$ cat config.mk
export PLATFORM = ihp-sg13g2
export DESIGN_NAME = hrange_arbiter
export DESIGN_NICKNAME = d
export VERILOG_FILES = /design/src/rtl/hrange_arb_pkg.sv /design/src/rtl/hrange_arbiter_rr_pick.sv /design/src/rtl/hrange_arbiter.sv
export SDC_FILE = /design/constraint.sdc
export NUM_CORES = 1
export LEC_CHECK = 0
export BUFFER_PORTS_ARGS = -buffer_cell sg13g2_buf_2
export CAP_MARGIN = 20
export CELL_PAD_IN_SITES_DETAIL_PLACEMENT = 1
export CELL_PAD_IN_SITES_GLOBAL_PLACEMENT = 1
export CORE_UTILIZATION = 36
export CTS_CLUSTER_DIAMETER = 60
export DETAILED_ROUTE_END_ITERATION = 6
export GPL_TIMING_DRIVEN = 0
export PLACE_DENSITY = 0.95
export RECOVER_POWER = 100
export SLEW_MARGIN = 10
export SYNTH_ARGS = -nofsm -noshare
export SYNTH_HDL_FRONTEND = slang
export SYNTH_HIERARCHICAL = 1
export SYNTH_SLANG_ARGS = --single-unit
$ cat constraint.sdc
create_clock -name _clock -period 2.95 [get_ports _clock]
set_clock_uncertainty 0.05 [all_clocks]
set_input_delay 0.1475 -clock _clock [delete_from_list [all_inputs] [get_ports _clock]]
set_output_delay 0.1475 -clock _clock [all_outputs]
set_load 0.03 [all_outputs]
$ cat src/rtl/hrange_arb_pkg.sv
// Shared types and default sizing for the hrange round-robin arbiter.
// The state enum is used by the arbiter FSM.
package hrange_arb_pkg;

  localparam int DEF_W    = 32;
  localparam int DEF_NREQ = 2;

  typedef enum logic [1:0] {
    IDLE   = 2'd0,
    LAUNCH = 2'd1,
    RUN    = 2'd2,
    DONE   = 2'd3
  } arb_state_e;

endpackage

$ cat src/rtl/hrange_arbiter_rr_pick.sv
// Combinational round-robin picker: the first set request bit at or above rr_ptr,
// wrapping modulo NREQ. It returns the one-hot grant, the binary index and an any-request flag.
module rr_pick #(
  parameter  int NREQ = 2,
  localparam int IW   = (NREQ > 1) ? $clog2(NREQ) : 1
) (
  input  logic [NREQ-1:0] req,
  input  logic [IW-1:0]   rr_ptr,
  output logic [NREQ-1:0] grant,
  output logic [IW-1:0]   index,
  output logic            any
);

  logic [2*NREQ-1:0] dbl;
  logic [NREQ-1:0]   rot;
  logic [IW:0]       sum;

  // Bit k of rot corresponds to requester (rr_ptr + k) mod NREQ.
  assign dbl = {req, req} >> rr_ptr;
  assign rot = dbl[NREQ-1:0];

  always_comb begin
    any = |req;
    sum = '0;
    for (int k = NREQ - 1; k >= 0; k--) begin
      if (rot[k]) sum = (IW+1)'(rr_ptr) + (IW+1)'(k);
    end
    if (sum >= (IW+1)'(NREQ)) sum = sum - (IW+1)'(NREQ);
    index = sum[IW-1:0];
  end

  generate
    for (genvar gi = 0; gi < NREQ; gi++) begin : g_grant
      assign grant[gi] = any && (index == IW'(gi));
    end
  endgenerate

endmodule

$ cat src/rtl/hrange_arbiter.sv
// Time-shares one hrange generator among NREQ requesters, round-robin, one job at a time.
// Arguments are latched at grant. Generator outputs are routed to the owner until it completes.
module hrange_arbiter
  import hrange_arb_pkg::*;
#(
  parameter int NREQ = DEF_NREQ,
  parameter int W    = DEF_W
) (
  input  logic              _clock,
  input  logic              _reset_n,
  input  logic [NREQ-1:0]   req,
  input  logic [NREQ*W-1:0] req_base,
  input  logic [NREQ*W-1:0] req_limit,
  input  logic [NREQ*W-1:0] req_step,
  input  logic [NREQ-1:0]   req_ready,
  output logic [NREQ-1:0]   grant,
  output logic [NREQ-1:0]   out_valid,
  output logic [W-1:0]      out_0,
  output logic [W-1:0]      out_1,
  output logic [NREQ-1:0]   done,
  output logic              gen_reset,
  output logic              gen_start,
  output logic              gen_ready,
  output logic [W-1:0]      gen_base,
  output logic [W-1:0]      gen_limit,
  output logic [W-1:0]      gen_step,
  input  logic              gen_valid,
  input  logic              gen_done,
  input  logic [W-1:0]      gen_0,
  input  logic [W-1:0]      gen_1
);

  localparam int IW = (NREQ > 1) ? $clog2(NREQ) : 1;

  arb_state_e      state_q, state_d;
  logic            gen_reset_q;
  logic [NREQ-1:0] grant_q, grant_d;
  logic [NREQ-1:0] done_q, done_d;
  logic [IW-1:0]   idx_q, idx_d;
  logic [IW-1:0]   rr_ptr_q, rr_ptr_d;
  logic [W-1:0]    base_q, base_d;
  logic [W-1:0]    limit_q, limit_d;
  logic [W-1:0]    step_q, step_d;

  logic [NREQ-1:0] pick_grant;
  logic [IW-1:0]   pick_idx;
  logic            pick_any;

  rr_pick #(.NREQ(NREQ)) u_pick (
    .req    (req),
    .rr_ptr (rr_ptr_q),
    .grant  (pick_grant),
    .index  (pick_idx),
    .any    (pick_any)
  );

  assign gen_reset = gen_reset_q;
  assign gen_start = (state_q == LAUNCH) && !gen_reset_q;
  assign gen_ready = (state_q == RUN) && req_ready[idx_q];
  assign gen_base  = base_q;
  assign gen_limit = limit_q;
  assign gen_step  = step_q;
  assign grant     = grant_q;
  assign done      = done_q;
  assign out_0     = gen_0;
  assign out_1     = gen_1;

  generate
    for (genvar gi = 0; gi < NREQ; gi++) begin : g_out_valid
      assign out_valid[gi] = (state_q == RUN) && grant_q[gi] && gen_valid && req_ready[gi];
    end
  endgenerate

  always_comb begin
    state_d  = state_q;
    grant_d  = grant_q;
    done_d   = '0;
    idx_d    = idx_q;
    rr_ptr_d = rr_ptr_q;
    base_d   = base_q;
    limit_d  = limit_q;
    step_d   = step_q;
    case (state_q)
      IDLE: begin
        // The generator must have seen its reset before the first job is handed to it.
        if (!gen_reset_q && pick_any) begin
          grant_d = pick_grant;
          idx_d   = pick_idx;
          base_d  = req_base[int'(pick_idx) * W +: W];
          limit_d = req_limit[int'(pick_idx) * W +: W];
          step_d  = req_step[int'(pick_idx) * W +: W];
          state_d = LAUNCH;
        end
      end
      LAUNCH: state_d = RUN;
      RUN: begin
        if (gen_done && gen_ready) begin
          done_d   = grant_q;
          grant_d  = '0;
          rr_ptr_d = (idx_q == IW'(NREQ - 1)) ? '0 : idx_q + IW'(1);
          state_d  = DONE;
        end
      end
      DONE:    state_d = IDLE;
      default: state_d = IDLE;
    endcase
  end

  always_ff @(posedge _clock or negedge _reset_n) begin
    if (!_reset_n) begin
      state_q     <= IDLE;
      gen_reset_q <= 1'b1;
      grant_q     <= '0;
      done_q      <= '0;
      idx_q       <= '0;
      rr_ptr_q    <= '0;
      base_q      <= '0;
      limit_q     <= '0;
      step_q      <= '0;
    end else begin
      gen_reset_q <= 1'b0;
      state_q     <= state_d;
      grant_q     <= grant_d;
      done_q      <= done_d;
      idx_q       <= idx_d;
      rr_ptr_q    <= rr_ptr_d;
      base_q      <= base_d;
      limit_q     <= limit_d;
      step_q      <= step_d;
    end
  end

endmodule

======== Yosys cells after proc, flatten, opt, wreduce, memory -nomap -nowiden ========
Cells that the tools add are included.
storage, ports and cells
  flip-flop bits (word level) ............. 105
  bits in latches ......................... 0
  RAM bits ................................ 0
  bits in read-only memories .............. 0
  output and inout port bits .............. 169
  word-level logic and storage cells ...... 58
  memories ................................ 0
operators by class
  add/sub/neg operators ................... 3
  multipliers ............................. 0
  divide/modulo/power cells ............... 0
  magnitude comparators ................... 2
  eq/ne operators ......................... 5
  shifts and indexed selects .............. 4
  multiplexer cells ....................... 14
  bitwise operators ....................... 1
  reduce and logical (&&, ||, !) cells .... 20
operators with widths
  cell                 count
  $shiftx 64x7->32     3
  $mux 2               8
  $logic_and 1x1->1    12
  $pmux 2 s4           1
  $reduce_and 2->1     3
  $eq 2x2->1 const B   2
  $mux 1               4
  $pmux 2 s2           1
  $shr 4x1->2          1
  $reduce_and 3->1     1
  $add 1x1->2 const B  1
  $eq 2x1->1 const B   1
  $ge 2x2->1 const B   1
  $logic_not 2->1      1
  $lt 1x2->1 const B   1
  $ne 2x1->1 const B   1
  $ne 2x2->1 const B   1
  $reduce_bool 2->1    1
  $reduce_or 2->1      1
  $add 1x1->1 const B  1
  $logic_not 1->1      1
  $not 1->1            1
  $sub 1x1->1 const B  1

======== Logic depth before layout (Yosys ltp) ========
Gate-level depths: netlist of run 1.
  depth in word-level cells ............... 9
  mapped depth ............................ 7
  depth with buffers taken out ............ 4

======== Cells and area by module ========
The synthesis of run 1 kept the hierarchy.
modules (own cells, without submodules)
  module          times used  cells an instance  area each (sq um)  sequential area each (sq um)
  hrange_arbiter  1           411                9872.2             5143.8
  rr_pick         1           6                  49.0               0.0

======== Worst setup path after synthesis of run 1 ========
OpenSTA, ideal clock, no wires.
  path type ............................... register -> register
  start point ............................. register rr_ptr_q
  end point ............................... register base_q[29], in the netlist gen_base[29]
  setup time .............................. 0.122 ns
  arrival ................................. 0.903 ns
  required time ........................... 2.778 ns
  path slack .............................. 1.874 ns
  cell stages (with the launch flop) ...... 8
  path buffers ............................ 3
  period minus slack after synthesis ...... 1.076 ns
  cells stage by stage .................... dfrbpq_1 > nand2b_1 > and2_1 > buf_4 > buf_8 > buf_4 > mux2_1 > mux2_1
on the way
  word-level cells in the longest chain between the ends .. 6
  elaborated cells on any way between the ends .. 8
  classes of those cells .................. add/sub: 2; order compare: 1; shift: 2; mux: 3
ends and longest elaborated chain
  what                                        line                                                        text
  from (decl)                                 hrange_arbiter.sv:40                                        logic [IW-1:0] rr_ptr_q, rr_ptr_d;
  from (signal assigned)                      hrange_arbiter.sv:126                                       rr_ptr_q <= rr_ptr_d;
  $add 1x1->2 or $shr 4x1->2 (tied branches)  hrange_arbiter_rr_pick.sv:26, hrange_arbiter_rr_pick.sv:19
  $mux 2                                      hrange_arbiter_rr_pick.sv:26                                if (rot[k]) sum = (IW+1)'(rr_ptr) + (IW+1)'(k);
  $mux 2 *                                    hrange_arbiter_rr_pick.sv:26
  $ge 2x2->1 or $sub 1x1->1 (tied branches)   hrange_arbiter_rr_pick.sv:28                                if (sum >= (IW+1)'(NREQ)) sum = sum - (IW+1)'(NREQ);
  $mux 1 *                                    hrange_arbiter_rr_pick.sv:28
  net pick_idx                                hrange_arbiter.sv:46                                        logic [IW-1:0] pick_idx;
  $shiftx 64x7->32 *                          hrange_arbiter.sv:89                                        base_d = req_base[int'(pick_idx) * W +: W];
  to (signal assigned)                        hrange_arbiter.sv:127                                       base_q <= base_d;
  to (decl)                                   hrange_arbiter.sv:41                                        logic [W-1:0] base_q, base_d;
The timed path passes the listed nets; every way through them passes the cells marked *.
A chain may end at the register's enable or synchronous reset.

======== Worst setup path in the final report of run 1 ========
  start point ............................. register state_q[0]
  end point ............................... register step_q[13], in the netlist gen_step[13]
on the way
  word-level cells in the longest chain between the ends .. 2
ends and longest elaborated chain
  what                        line                   text
  from (decl)                 hrange_arbiter.sv:35   arb_state_e state_q, state_d;
  from (signal assigned)      hrange_arbiter.sv:122  state_q <= state_d;
  $logic_not 2->1             hrange_arbiter.sv:83   case (state_q)
  $reduce_and 2->1 (no line)  --
  to (signal assigned)        hrange_arbiter.sv:129  step_q <= step_d;
  to (decl)                   hrange_arbiter.sv:43   logic [W-1:0] step_q, step_d;
No other way between the ends.

==> results of run 1 <==
## registers in the layout (all words and copies together), names as in the netlist
register and cells:
gen_base 32, gen_limit 32, gen_step 32, done 2
grant 2, state_q 2, gen_reset 1, idx_q 1
rr_ptr_q 1
## routing by layer
metal | vias up | share of wire (%)
Metal1 | 2344 | -
Metal2 | 2081 | 55
Metal3 | 38 | 44
Metal4 | 0 | 1.0
Metal5 | - | 0
## placed cells by master (no fill, tap or decap)
cell type,instances
a21oi_1,1
and2_1,5
and3_1,1
and4_1,2
buf_1,287
buf_16,19
buf_2,199
buf_8,6
dfrbpq_1,105
inv_1,10
mux2_1,187
mux2_2,8
nand2b_1,2
nand2b_2,1
nand3_1,2
nor2_1,1
nor2b_1,3
o21ai_1,4
or2_1,2
tiehi,1
xor2_1,1
## how the worst max path moves through the flow
stage | end | depth (start not counted) | slack [ns] | startpoint
4_1_cts | gen_base[30] | 9 | 1.18 | rr_ptr_q
3_5_place_dp | gen_step[3] | 9 | 1.20 | rr_ptr_q
6_report | gen_step[13] | 8 | 0.91 | state_q[0]
5_1_grt | gen_step[10] | 8 | 0.76 | state_q[0]
2_1_floorplan | gen_base[29] | 7 | 1.87 | rr_ptr_q
3_3_place_gp | gen_limit[16] | 1 | 1.17 | _reset_n
## tightest hold or removal path, stage by stage
cell and delay (ns):
buf_2 0.06, a21oi_1 0.07, nand3_1 0.04, o21ai_1 0.05
## layout make-up
cell class | instances | area share, %
tie | 1 | 0.0522
inverter | 3 | 0.117
timing repair buffer | 406 | 23.8
clock buffer | 17 | 5.39
buffer | 88 | 6.00
multi-input combinational | 220 | 27.4
sequential | 105 | 37.0
clock inverter | 7 | 0.274
## synthesized netlist by cell type (2+ instances only)
master    number
inv_1          3
nand2b_2       2
buf_8          9
and2_1         5
o21ai_1        4
buf_1         65
dfrbpq_1     105
mux2_2         8
nand3_1        2
buf_16         3
buf_4          4
nor2b_1        3
or2_1          2
and4_1         2
buf_2          7
mux2_1       187
## where the power goes
group,total [mW],internal [mW],switching (mW)
combinational,2.31,1.01,1.30
sequential,3.10,2.88,0.221
clock,1.24,0.819,0.419
total,6.65,4.70,1.94
## cell families (layout without fill, tap and decap cells)
logic type      after synthesis  count (layout)
xor+xnor                      1               1
buf+inv                      91             521
mux                         195             195
other cells                   1               1
flops                       105             105
simple gates                 19              19
compound gates                5               5
==> out/metrics.cfg, run 1 <==
[logic_synthesis]
synth_area_leaders=dfrbpq_1 (52%), mux2_1 (34%), buf_1 (4.8%)
synthFlopType=dfrbpq_1
syn_nets=681
synth_comb_area_leader=multiplexers
ys_ff_latch=105
synthXorXnorAreaFrac_pct=0.146
yosys.area_share.simple_pct=2.01
synth_compound_area_share_pct=0.457
synth_area_leader_cell=dfrbpq_1
synth_top_area_share_pct=51.8
yosysUniqueCellTypes=22
syn_inst=417
synthMuxAreaShare_pct=35.8
ys_warn_count=4
yosysSeqAreaShare_pct=51.8
netlist_area_sq_mm=0.00992
syn_area_per_cell_sq_um=23.8

[final_layout]
drive_gt1_share_pct=27.5
n_fill_cell=1820
diodes=0
fin_area_sq_mm=0.0139
multi_input_area_sq_mm=0.00380
regArea_sq_mm=0.00514
nets=1106
final_core_util_pct=51.6
fin_cells=847
area_growth_pct=40.1

[critical_path]
worstPathRequired_ns=3.08
r2r-end=gen_step[13]
end_kind=flip-flop
start_kind=flip-flop
worstPathCellList=nand2b_1, nor2_1, buf_1, buf_16, buf_1, buf_16, buf_1, mux2_1
cp_slowest_cell=buf_1
reg2reg_depth=8
path_delay_family=buffers and inverters
reg2reg_slack_ns=0.91
worst_path_most_repeated_cell=buf_1
slowest_delay_ns=0.38
path_buf_inv=5
timing.rr.start=state_q[0]
cp_max_fo=8
worstSetupPathType=flip-flop to flip-flop
cp_data_arrival_time_ns=2.17

[global_routing]
grtUsagemetal2_pct=25.0
antenna_found_initial=0
grtUsageTotal_pct=9.94
grt_max_degree=17
grt.busiest_layer=Metal2
grt_pass1_wl_microns=43100
use_metal4_pct=0.144
grt_pass1_vias=5031
overflow=0
use_metal3_pct=15.6

[cts]
cts_tree=done
post-cts-setup-buffers=0
clk_pin_slew_worst_paths_ns=0.03
cts_hold_buf=0
cts_root_buffer=buf_8
cts_sinks=105
cts.repair.resized=0
h-tree-depth=4
clock_path_buffers=2
clk_latency_ns=0.29
numCtsBuffers=17

[floorplanning]
rows=43
start_util_pct=36.9
core_area_sq_mm=0.0269
die_h_microns=201
taps=0
die-area_sq_mm=0.0404
die_x_microns=201
pin_count=433

[route]
viasPerCell=5.27
num_vias=4463
drtPass1Iterations=4
metal3WireLength_microns=13600
route.metal4.wl_microns=316
antenna_left=0
wl_per_cell_microns=37.0
drc=0
wl_microns=31300
drtIter0Drc=130
wl_metal2_microns=17400

[place]
dp.cells=823
placedInstanceArea_sq_mm=0.0135
dp_hpwl_microns=27100
place_congestion=0.690
io_buffers=368
dpl_worst_slack_ns=1.20

[timing]
period_minus_slack_ns=2.04
fin_tns_setup_ns=0
worst_slew_pin_slew_ns=0.451
setup_slack_ns=0.909
hold_violations=0
max_clock_freq_mhz=490
slew_headroom_pct=82.0
period_share_pct=69.2
final_max_slew_viol_count=0
rsz0062_at_grt=no
hold_slack_ns=0.0701
fanout_violations=1
setup_viol=0

[job]
cap_violations=0

[status]
status=complete, but fails checks
violations=fanout limit

[power]
leakagePower_nw=836
p_per_area_mw_per_mm2=478
total_power_mw=6.65
vdd_drop_max_v=0.00523

[hold_path]
min_to=grant[0]
hold_start=req[1]
holdPathStages=4
hp-class=input port to flip-flop

Power figures use the tool's default switching activity.
==> run 2, diff against run 1 <==
- CORE_UTILIZATION: 36 -> 33
- PLACE_DENSITY: 0.95 -> 0.92
- clock period: 2.95 -> 1.9 ns (I/O delays scaled with it)
==> run 2 against run 1 <==
  * The run still ends with fanout limit unresolved
  * Wire length decreased by 0.58%
  * Critical path type unchanged
  * Maximum frequency increased by 15%
  * First-iteration DRC count increased by 3.1%
==> out/metrics.cfg, run 2 (synthesis gave the netlist of run 1 again) <==
[cts]
cts_root_buffer=buf_8
clk_latency_ns=0.30  ; about the same
numCtsBuffers=17  ; unchanged
clock_path_buffers=2  ; unchanged
cts_sinks=105  ; unchanged
post-cts-setup-buffers=0  ; unchanged
cts_tree=done
h-tree-depth=4  ; unchanged
clk_pin_slew_worst_paths_ns=0.03  ; about the same

[global_routing]
grt_pass1_vias=5230  ; +4.0%
grtUsageTotal_pct=8.94  ; -1.0 points
overflow=0  ; unchanged
antenna_found_initial=0  ; unchanged
grt_pass1_wl_microns=42400  ; -1.5%
grt_max_degree=17  ; unchanged

[route]
route.metal4.wl_microns=159  ; -50%
drtPass1Iterations=4  ; unchanged
drc=0  ; unchanged
drtIter0Drc=134  ; +3.1%
wl_per_cell_microns=35.9  ; -3.0%
wl_metal2_microns=16500  ; -5.3%
metal3WireLength_microns=14500  ; +6.5%
num_vias=4619  ; +3.5%
viasPerCell=5.32  ; +0.99%
wl_microns=31200  ; -0.58%
antenna_left=0  ; unchanged

[floorplanning]
die_h_microns=208  ; +3.7%
die_x_microns=208  ; +3.7%
taps=0  ; unchanged
core_area_sq_mm=0.0294  ; +9.2%
pin_count=433  ; unchanged
start_util_pct=33.8  ; -3.1 points
rows=45  ; +4.7%
die-area_sq_mm=0.0434  ; +7.5%

[final_layout]
nets=1127  ; +1.9%
layout_commonest_cell=buf_1
fin_area_sq_mm=0.0143  ; +3.0%
area_growth_pct=44.3
final_cell_mix=buf_1 (282), buf_2 (199), mux2_1 (187)
drive_gt1_share_pct=27.8  ; +0.26 points
final_core_util_pct=48.7  ; -2.9 points
diodes=0  ; unchanged

[timing]
setup_slack_ns=0.120  ; -0.789 ns
fin_tns_setup_ns=0  ; unchanged
worst_slew_pin_slew_ns=0.348  ; -0.103 ns
fanout_violations=1  ; unchanged
period_minus_slack_ns=1.78  ; -0.261 ns
final_max_slew_viol_count=0  ; unchanged
period_share_pct=93.7  ; +25 points
slew_headroom_pct=86.1  ; +4.1 points
setup_viol=0  ; unchanged
hold_violations=0  ; unchanged
max_clock_freq_mhz=562  ; +15%
rsz0062_at_grt=no

[place]
dpl_worst_slack_ns=0.150  ; -1.05 ns
dp_hpwl_microns=26600  ; -2.0%
placedInstanceArea_sq_mm=0.0135  ; +0.11%
place_congestion=0.643  ; -6.8%
io_buffers=368  ; unchanged

[critical_path]
reg2reg_slack_ns=0.12  ; -0.79 ns
worstPathRequired_ns=2.03  ; -1.05 ns
timing.rr.start=rr_ptr_q
cp_data_arrival_time_ns=1.92  ; -0.25 ns
reg2reg_depth=8  ; unchanged
cp_max_fo=8  ; unchanged
startpoint=rr_ptr_q
r2r-end=gen_limit[31]
end_kind=flip-flop
crit_path_end=gen_limit[31]
start_kind=flip-flop
worstSetupPathType=flip-flop to flip-flop

[power]
leakagePower_nw=965  ; +15%
p_per_area_mw_per_mm2=729  ; +52%
swShare_pct=29.4  ; +0.14 points
p_sw_mw=3.06  ; +58%
p_int_mw=7.37  ; +57%
vdd_drop_max_v=0.0120  ; +130%
clkPwrFrac_pct=18.5  ; about the same
p_comb_share_pct=35.3  ; +0.6 points
seqPwrFrac_pct=46.2  ; -0.4 points

[hold_path]
hp-class=input port to flip-flop

[status]
violations=fanout limit
status=complete, but fails checks

[job]
cap_violations=0  ; unchanged

run 2: changes by cell type in the layout (fill, tap and decap cells not counted), sizes merged:
cell / before / now
buf: 511 / 513
dlygate4sd3: 0 / 19
run 2: worst max-delay path: stages, from the launching register on:
cell           delay (ns)
dfrbpq_1             0.19
nand2b_1             0.07
and2_1               0.10
buf_4                0.14
buf_1                0.13
buf_1                0.24
mux2_1               0.23
dlygate4sd3_1        0.40
mux2_1               0.11
run 2: worst min path at each step:
stage / end / depth (start not counted) / startpoint
floorplan: done[0] / 0 / _reset_n
global placement: state_q[1] / 1 / state_q[1]
detailed placement: done[1] / 1 / grant[1]
CTS: gen_step[31] / 3 / req_step[63]
global route: gen_step[19] / 3 / req_step[51]
finish: gen_step[19] / 3 / req_step[51]
run 2: power by group through the flow:
stage	clock, mW	combinational, mW	sequential (mW)
floorplan	0	1.52	5.75
global placement	0	3.81	4.83
detailed placement	0	3.93	4.86
CTS	1.96	3.94	4.84
global route	2.05	3.91	4.91
finish	1.93	3.69	4.82
run 2: per-stage QoR:
stage	power, mW	instances	hold slack [ns]
2_1_floorplan	7.27	417	0.142
3_3_place_gp	8.64	785	0.226
3_5_place_dp	8.79	825	0.256
4_1_cts	10.7	851	0.00679
5_1_grt	10.9	868	0.000143
6_report	10.4	868	0.0239
run 2: what timing repair did:
action                                 in CTS  in global routing
endpoints found under the hold margin       1                 11
gates resized for setup                     0                  0
hold buffers                                2                 17
run 2: per-layer routing:
metal	part of all wire [%]	global-route usage, %
Metal2	53	20.9
Metal3	47	15.3
Metal4	0.51	0
Metal5	0	0
run 2: layout make-up:
cell class	count	area, sq um
Timing Repair Buffer	427	3630
Buffer	88	922
Fill cell	2012	15100
Multi-Input combinational cell	220	3810
Clock buffer	17	749
Inverter	3	16.3
Clock inverter	7	38.1
Tie cell	1	7.26
Sequential cell	105	5140
==> run 3, diff against run 2 <==
- CORE_UTILIZATION: 33 -> 30
- PLACE_DENSITY: 0.92 -> 0.88
- clock period: 1.9 -> 1.43 ns (I/O delays scaled with it)
==> run 3 against run 2 <==
  * The run still ends with fanout limit unresolved
  * Setup slack worse by 0.077 ns
  * Non-clock buffer count grew 93
  * Final cell count up 11%
  * Sequential cell count did not move
  * Via count grew 15%
  * Sequential share of layout area shrank 3.7 points
  * Combinational power grew 42%
  * Die area up 8.3%
  * Critical endpoint is now gen_step[10]
==> out/metrics.cfg, run 3 (synthesis gave the netlist of run 1 again) <==
[power]
p_per_area_mw_per_mm2=892  ; +22%
leakagePower_nw=1070  ; +11%
vdd_drop_max_v=0.00762  ; -37%
p_int_mw=9.99  ; +36%
seqPwrFrac_pct=45.3  ; -0.9 points
total_power_mw=14.2  ; +36%
p_sw_mw=4.24  ; +38%
clkPwrFrac_pct=18.0  ; -0.5 points
p_comb_share_pct=36.7  ; +1.4 points
swShare_pct=29.8  ; +0.44 points

[final_layout]
n_fill_cell=2135  ; +6.1%
area_growth_pct=60.8
multi_input_area_sq_mm=0.00381  ; +0.19%
final_core_util_pct=49.5  ; +0.78 points
drive_gt1_share_pct=26.6  ; -1.1 points
regArea_sq_mm=0.00515  ; about the same
diodes=0  ; unchanged
nets=1220  ; +8.3%
final_cell_mix=buf_1 (269), buf_2 (203), mux2_1 (187)
layout_commonest_cell=buf_1

[route]
antenna_left=0  ; unchanged
num_vias=5305  ; +15%
wl_per_cell_microns=40.4  ; +13%
viasPerCell=5.52  ; +3.7%
drtPass1Iterations=4  ; unchanged
wl_microns=38800  ; +25%
drtIter0Drc=260  ; +94%
drc=0  ; unchanged

[global_routing]
grt_pass1_wl_microns=52900  ; +25%
grt_pass1_vias=5837  ; +12%
grt_max_degree=17  ; unchanged
grtUsageTotal_pct=10.3  ; +1.3 points
antenna_found_initial=0  ; unchanged
overflow=0  ; unchanged

[timing]
period_share_pct=97.0
worst_slew_pin_slew_ns=0.275  ; -0.0734 ns
final_max_slew_viol_count=0  ; unchanged
max_clock_freq_mhz=721
slew_headroom_pct=89.0  ; +2.9 points
setup_viol=0  ; unchanged
period_minus_slack_ns=1.39
setup_slack_ns=0.0424  ; -0.0771 ns
hold_violations=0  ; unchanged
fanout_violations=1  ; unchanged

[place]
dp_hpwl_microns=27700  ; +4.0%
dpl_worst_slack_ns=-0.398  ; -0.548 ns
place_congestion=0.702  ; +9.2%
io_buffers=368  ; unchanged

[cts]
h-tree-depth=4  ; unchanged
cts_root_buffer=buf_8
numCtsBuffers=17  ; unchanged
cts_sinks=105  ; unchanged
clk_pin_slew_worst_paths_ns=0.03  ; about the same
cts_tree=done
clk_latency_ns=0.30  ; about the same
clock_path_buffers=2  ; unchanged

[critical_path]
cp_data_arrival_time_ns=1.51  ; -0.41 ns
worstSetupPathType=input port to flip-flop
startpoint=req[1]
start_kind=input port
r2r-end=gen_step[22]
reg2reg_slack_ns=0.05  ; -0.07 ns
end_kind=flip-flop
timing.rr.start=rr_ptr_q
reg2reg_depth=9  ; +1
worstPathRequired_ns=1.55  ; -0.48 ns
cp_max_fo=8  ; unchanged

[hold_path]
hold_start=req_limit[59]
hp-class=input port to flip-flop
holdPathStages=3  ; unchanged
min_to=gen_limit[27]

[floorplanning]
rows=47  ; +4.4%
die-area_sq_mm=0.0470  ; +8.3%
die_h_microns=217  ; +4.1%
core_area_sq_mm=0.0322  ; +9.7%
start_util_pct=30.8  ; -3.0 points
pin_count=433  ; unchanged
die_x_microns=217  ; +4.1%
taps=0  ; unchanged

[status]
status=complete, but fails checks
violations=fanout limit

[job]
cap_violations=0  ; unchanged

[run 3: final cells by class]
cell class,instances,area share (%)
timing repair buffer,520,32.7
sequential,105,32.3
multi-input combinational,220,23.9
buffer,88,6.02
clock buffer,17,4.70
clock inverter,7,0.239
inverter,3,0.102
tie,1,0.0455
[run 3: critical path, cell delays in order]
cell and delay, ns:
dlygate4sd3_1 0.35, buf_2 0.09, or2_1 0.09, nand2b_2 0.07, nor2_2 0.07, buf_8 0.12, buf_16 0.09, buf_4 0.14
buf_16 0.10, buf_4 0.13, mux2_1 0.19
[run 3: worst max path at each step]
| stage | end | slack (ns) | cells past startpoint |
|---|---|---|---|
| 2_1_floorplan | gen_base[29] | 0.35 | 7 |
| 3_3_place_gp | gen_base[21] | -0.31 | 1 |
| 3_5_place_dp | gen_step[0] | -0.40 | 9 |
| 4_1_cts | gen_limit[16] | 0.006 | 7 |
| 5_1_grt | gen_step[22] | -0.03 | 9 |
| 6_report | gen_step[10] | 0.04 | 11 |
[run 3: power groups by stage]
| stage | combinational, mW | sequential (mW) | clock (mW) |
|---|---|---|---|
| finish | 5.23 | 6.45 | 2.56 |
| global route | 5.51 | 6.55 | 2.72 |
| CTS | 5.46 | 6.43 | 2.61 |
| detailed placement | 5.23 | 6.45 | 0 |
| global placement | 5.09 | 6.41 | 0 |
| floorplan | 2.02 | 7.63 | 0 |
[run 3: metrics by stage]
step,TNS [ns],hold WS (ns),cell area (sq um),instances
6_report,0,0.0114,16000,961
5_1_grt,-0.0342,0.000765,16000,961
4_1_cts,0,0.000290,16100,949
3_5_place_dp,-9.37,0.243,13500,823
3_3_place_gp,-26.34,0.228,13300,785
2_1_floorplan,0,0.119,9920,417
[run 3: repair_timing]
action,in CTS,in global routing
hold endpoints to repair,56,8
endpoints found under the setup margin,39,56
pin swaps,0,1
hold buffers,102,11
cloned,0,0
resized for setup,15,7
setup buffers,0,1
[run 3: routing by layer]
metal | share of wire [%] | wire length [microns] | vias to the layer above | global-route usage [%]
Metal5 | 0 | 0 | - | 0
Metal4 | 1.8 | 696 | 0 | 0.233
Metal3 | 45 | 17400 | 89 | 16.7
Metal2 | 53 | 20700 | 2645 | 25.1
Metal1 | - | - | 2571 | -
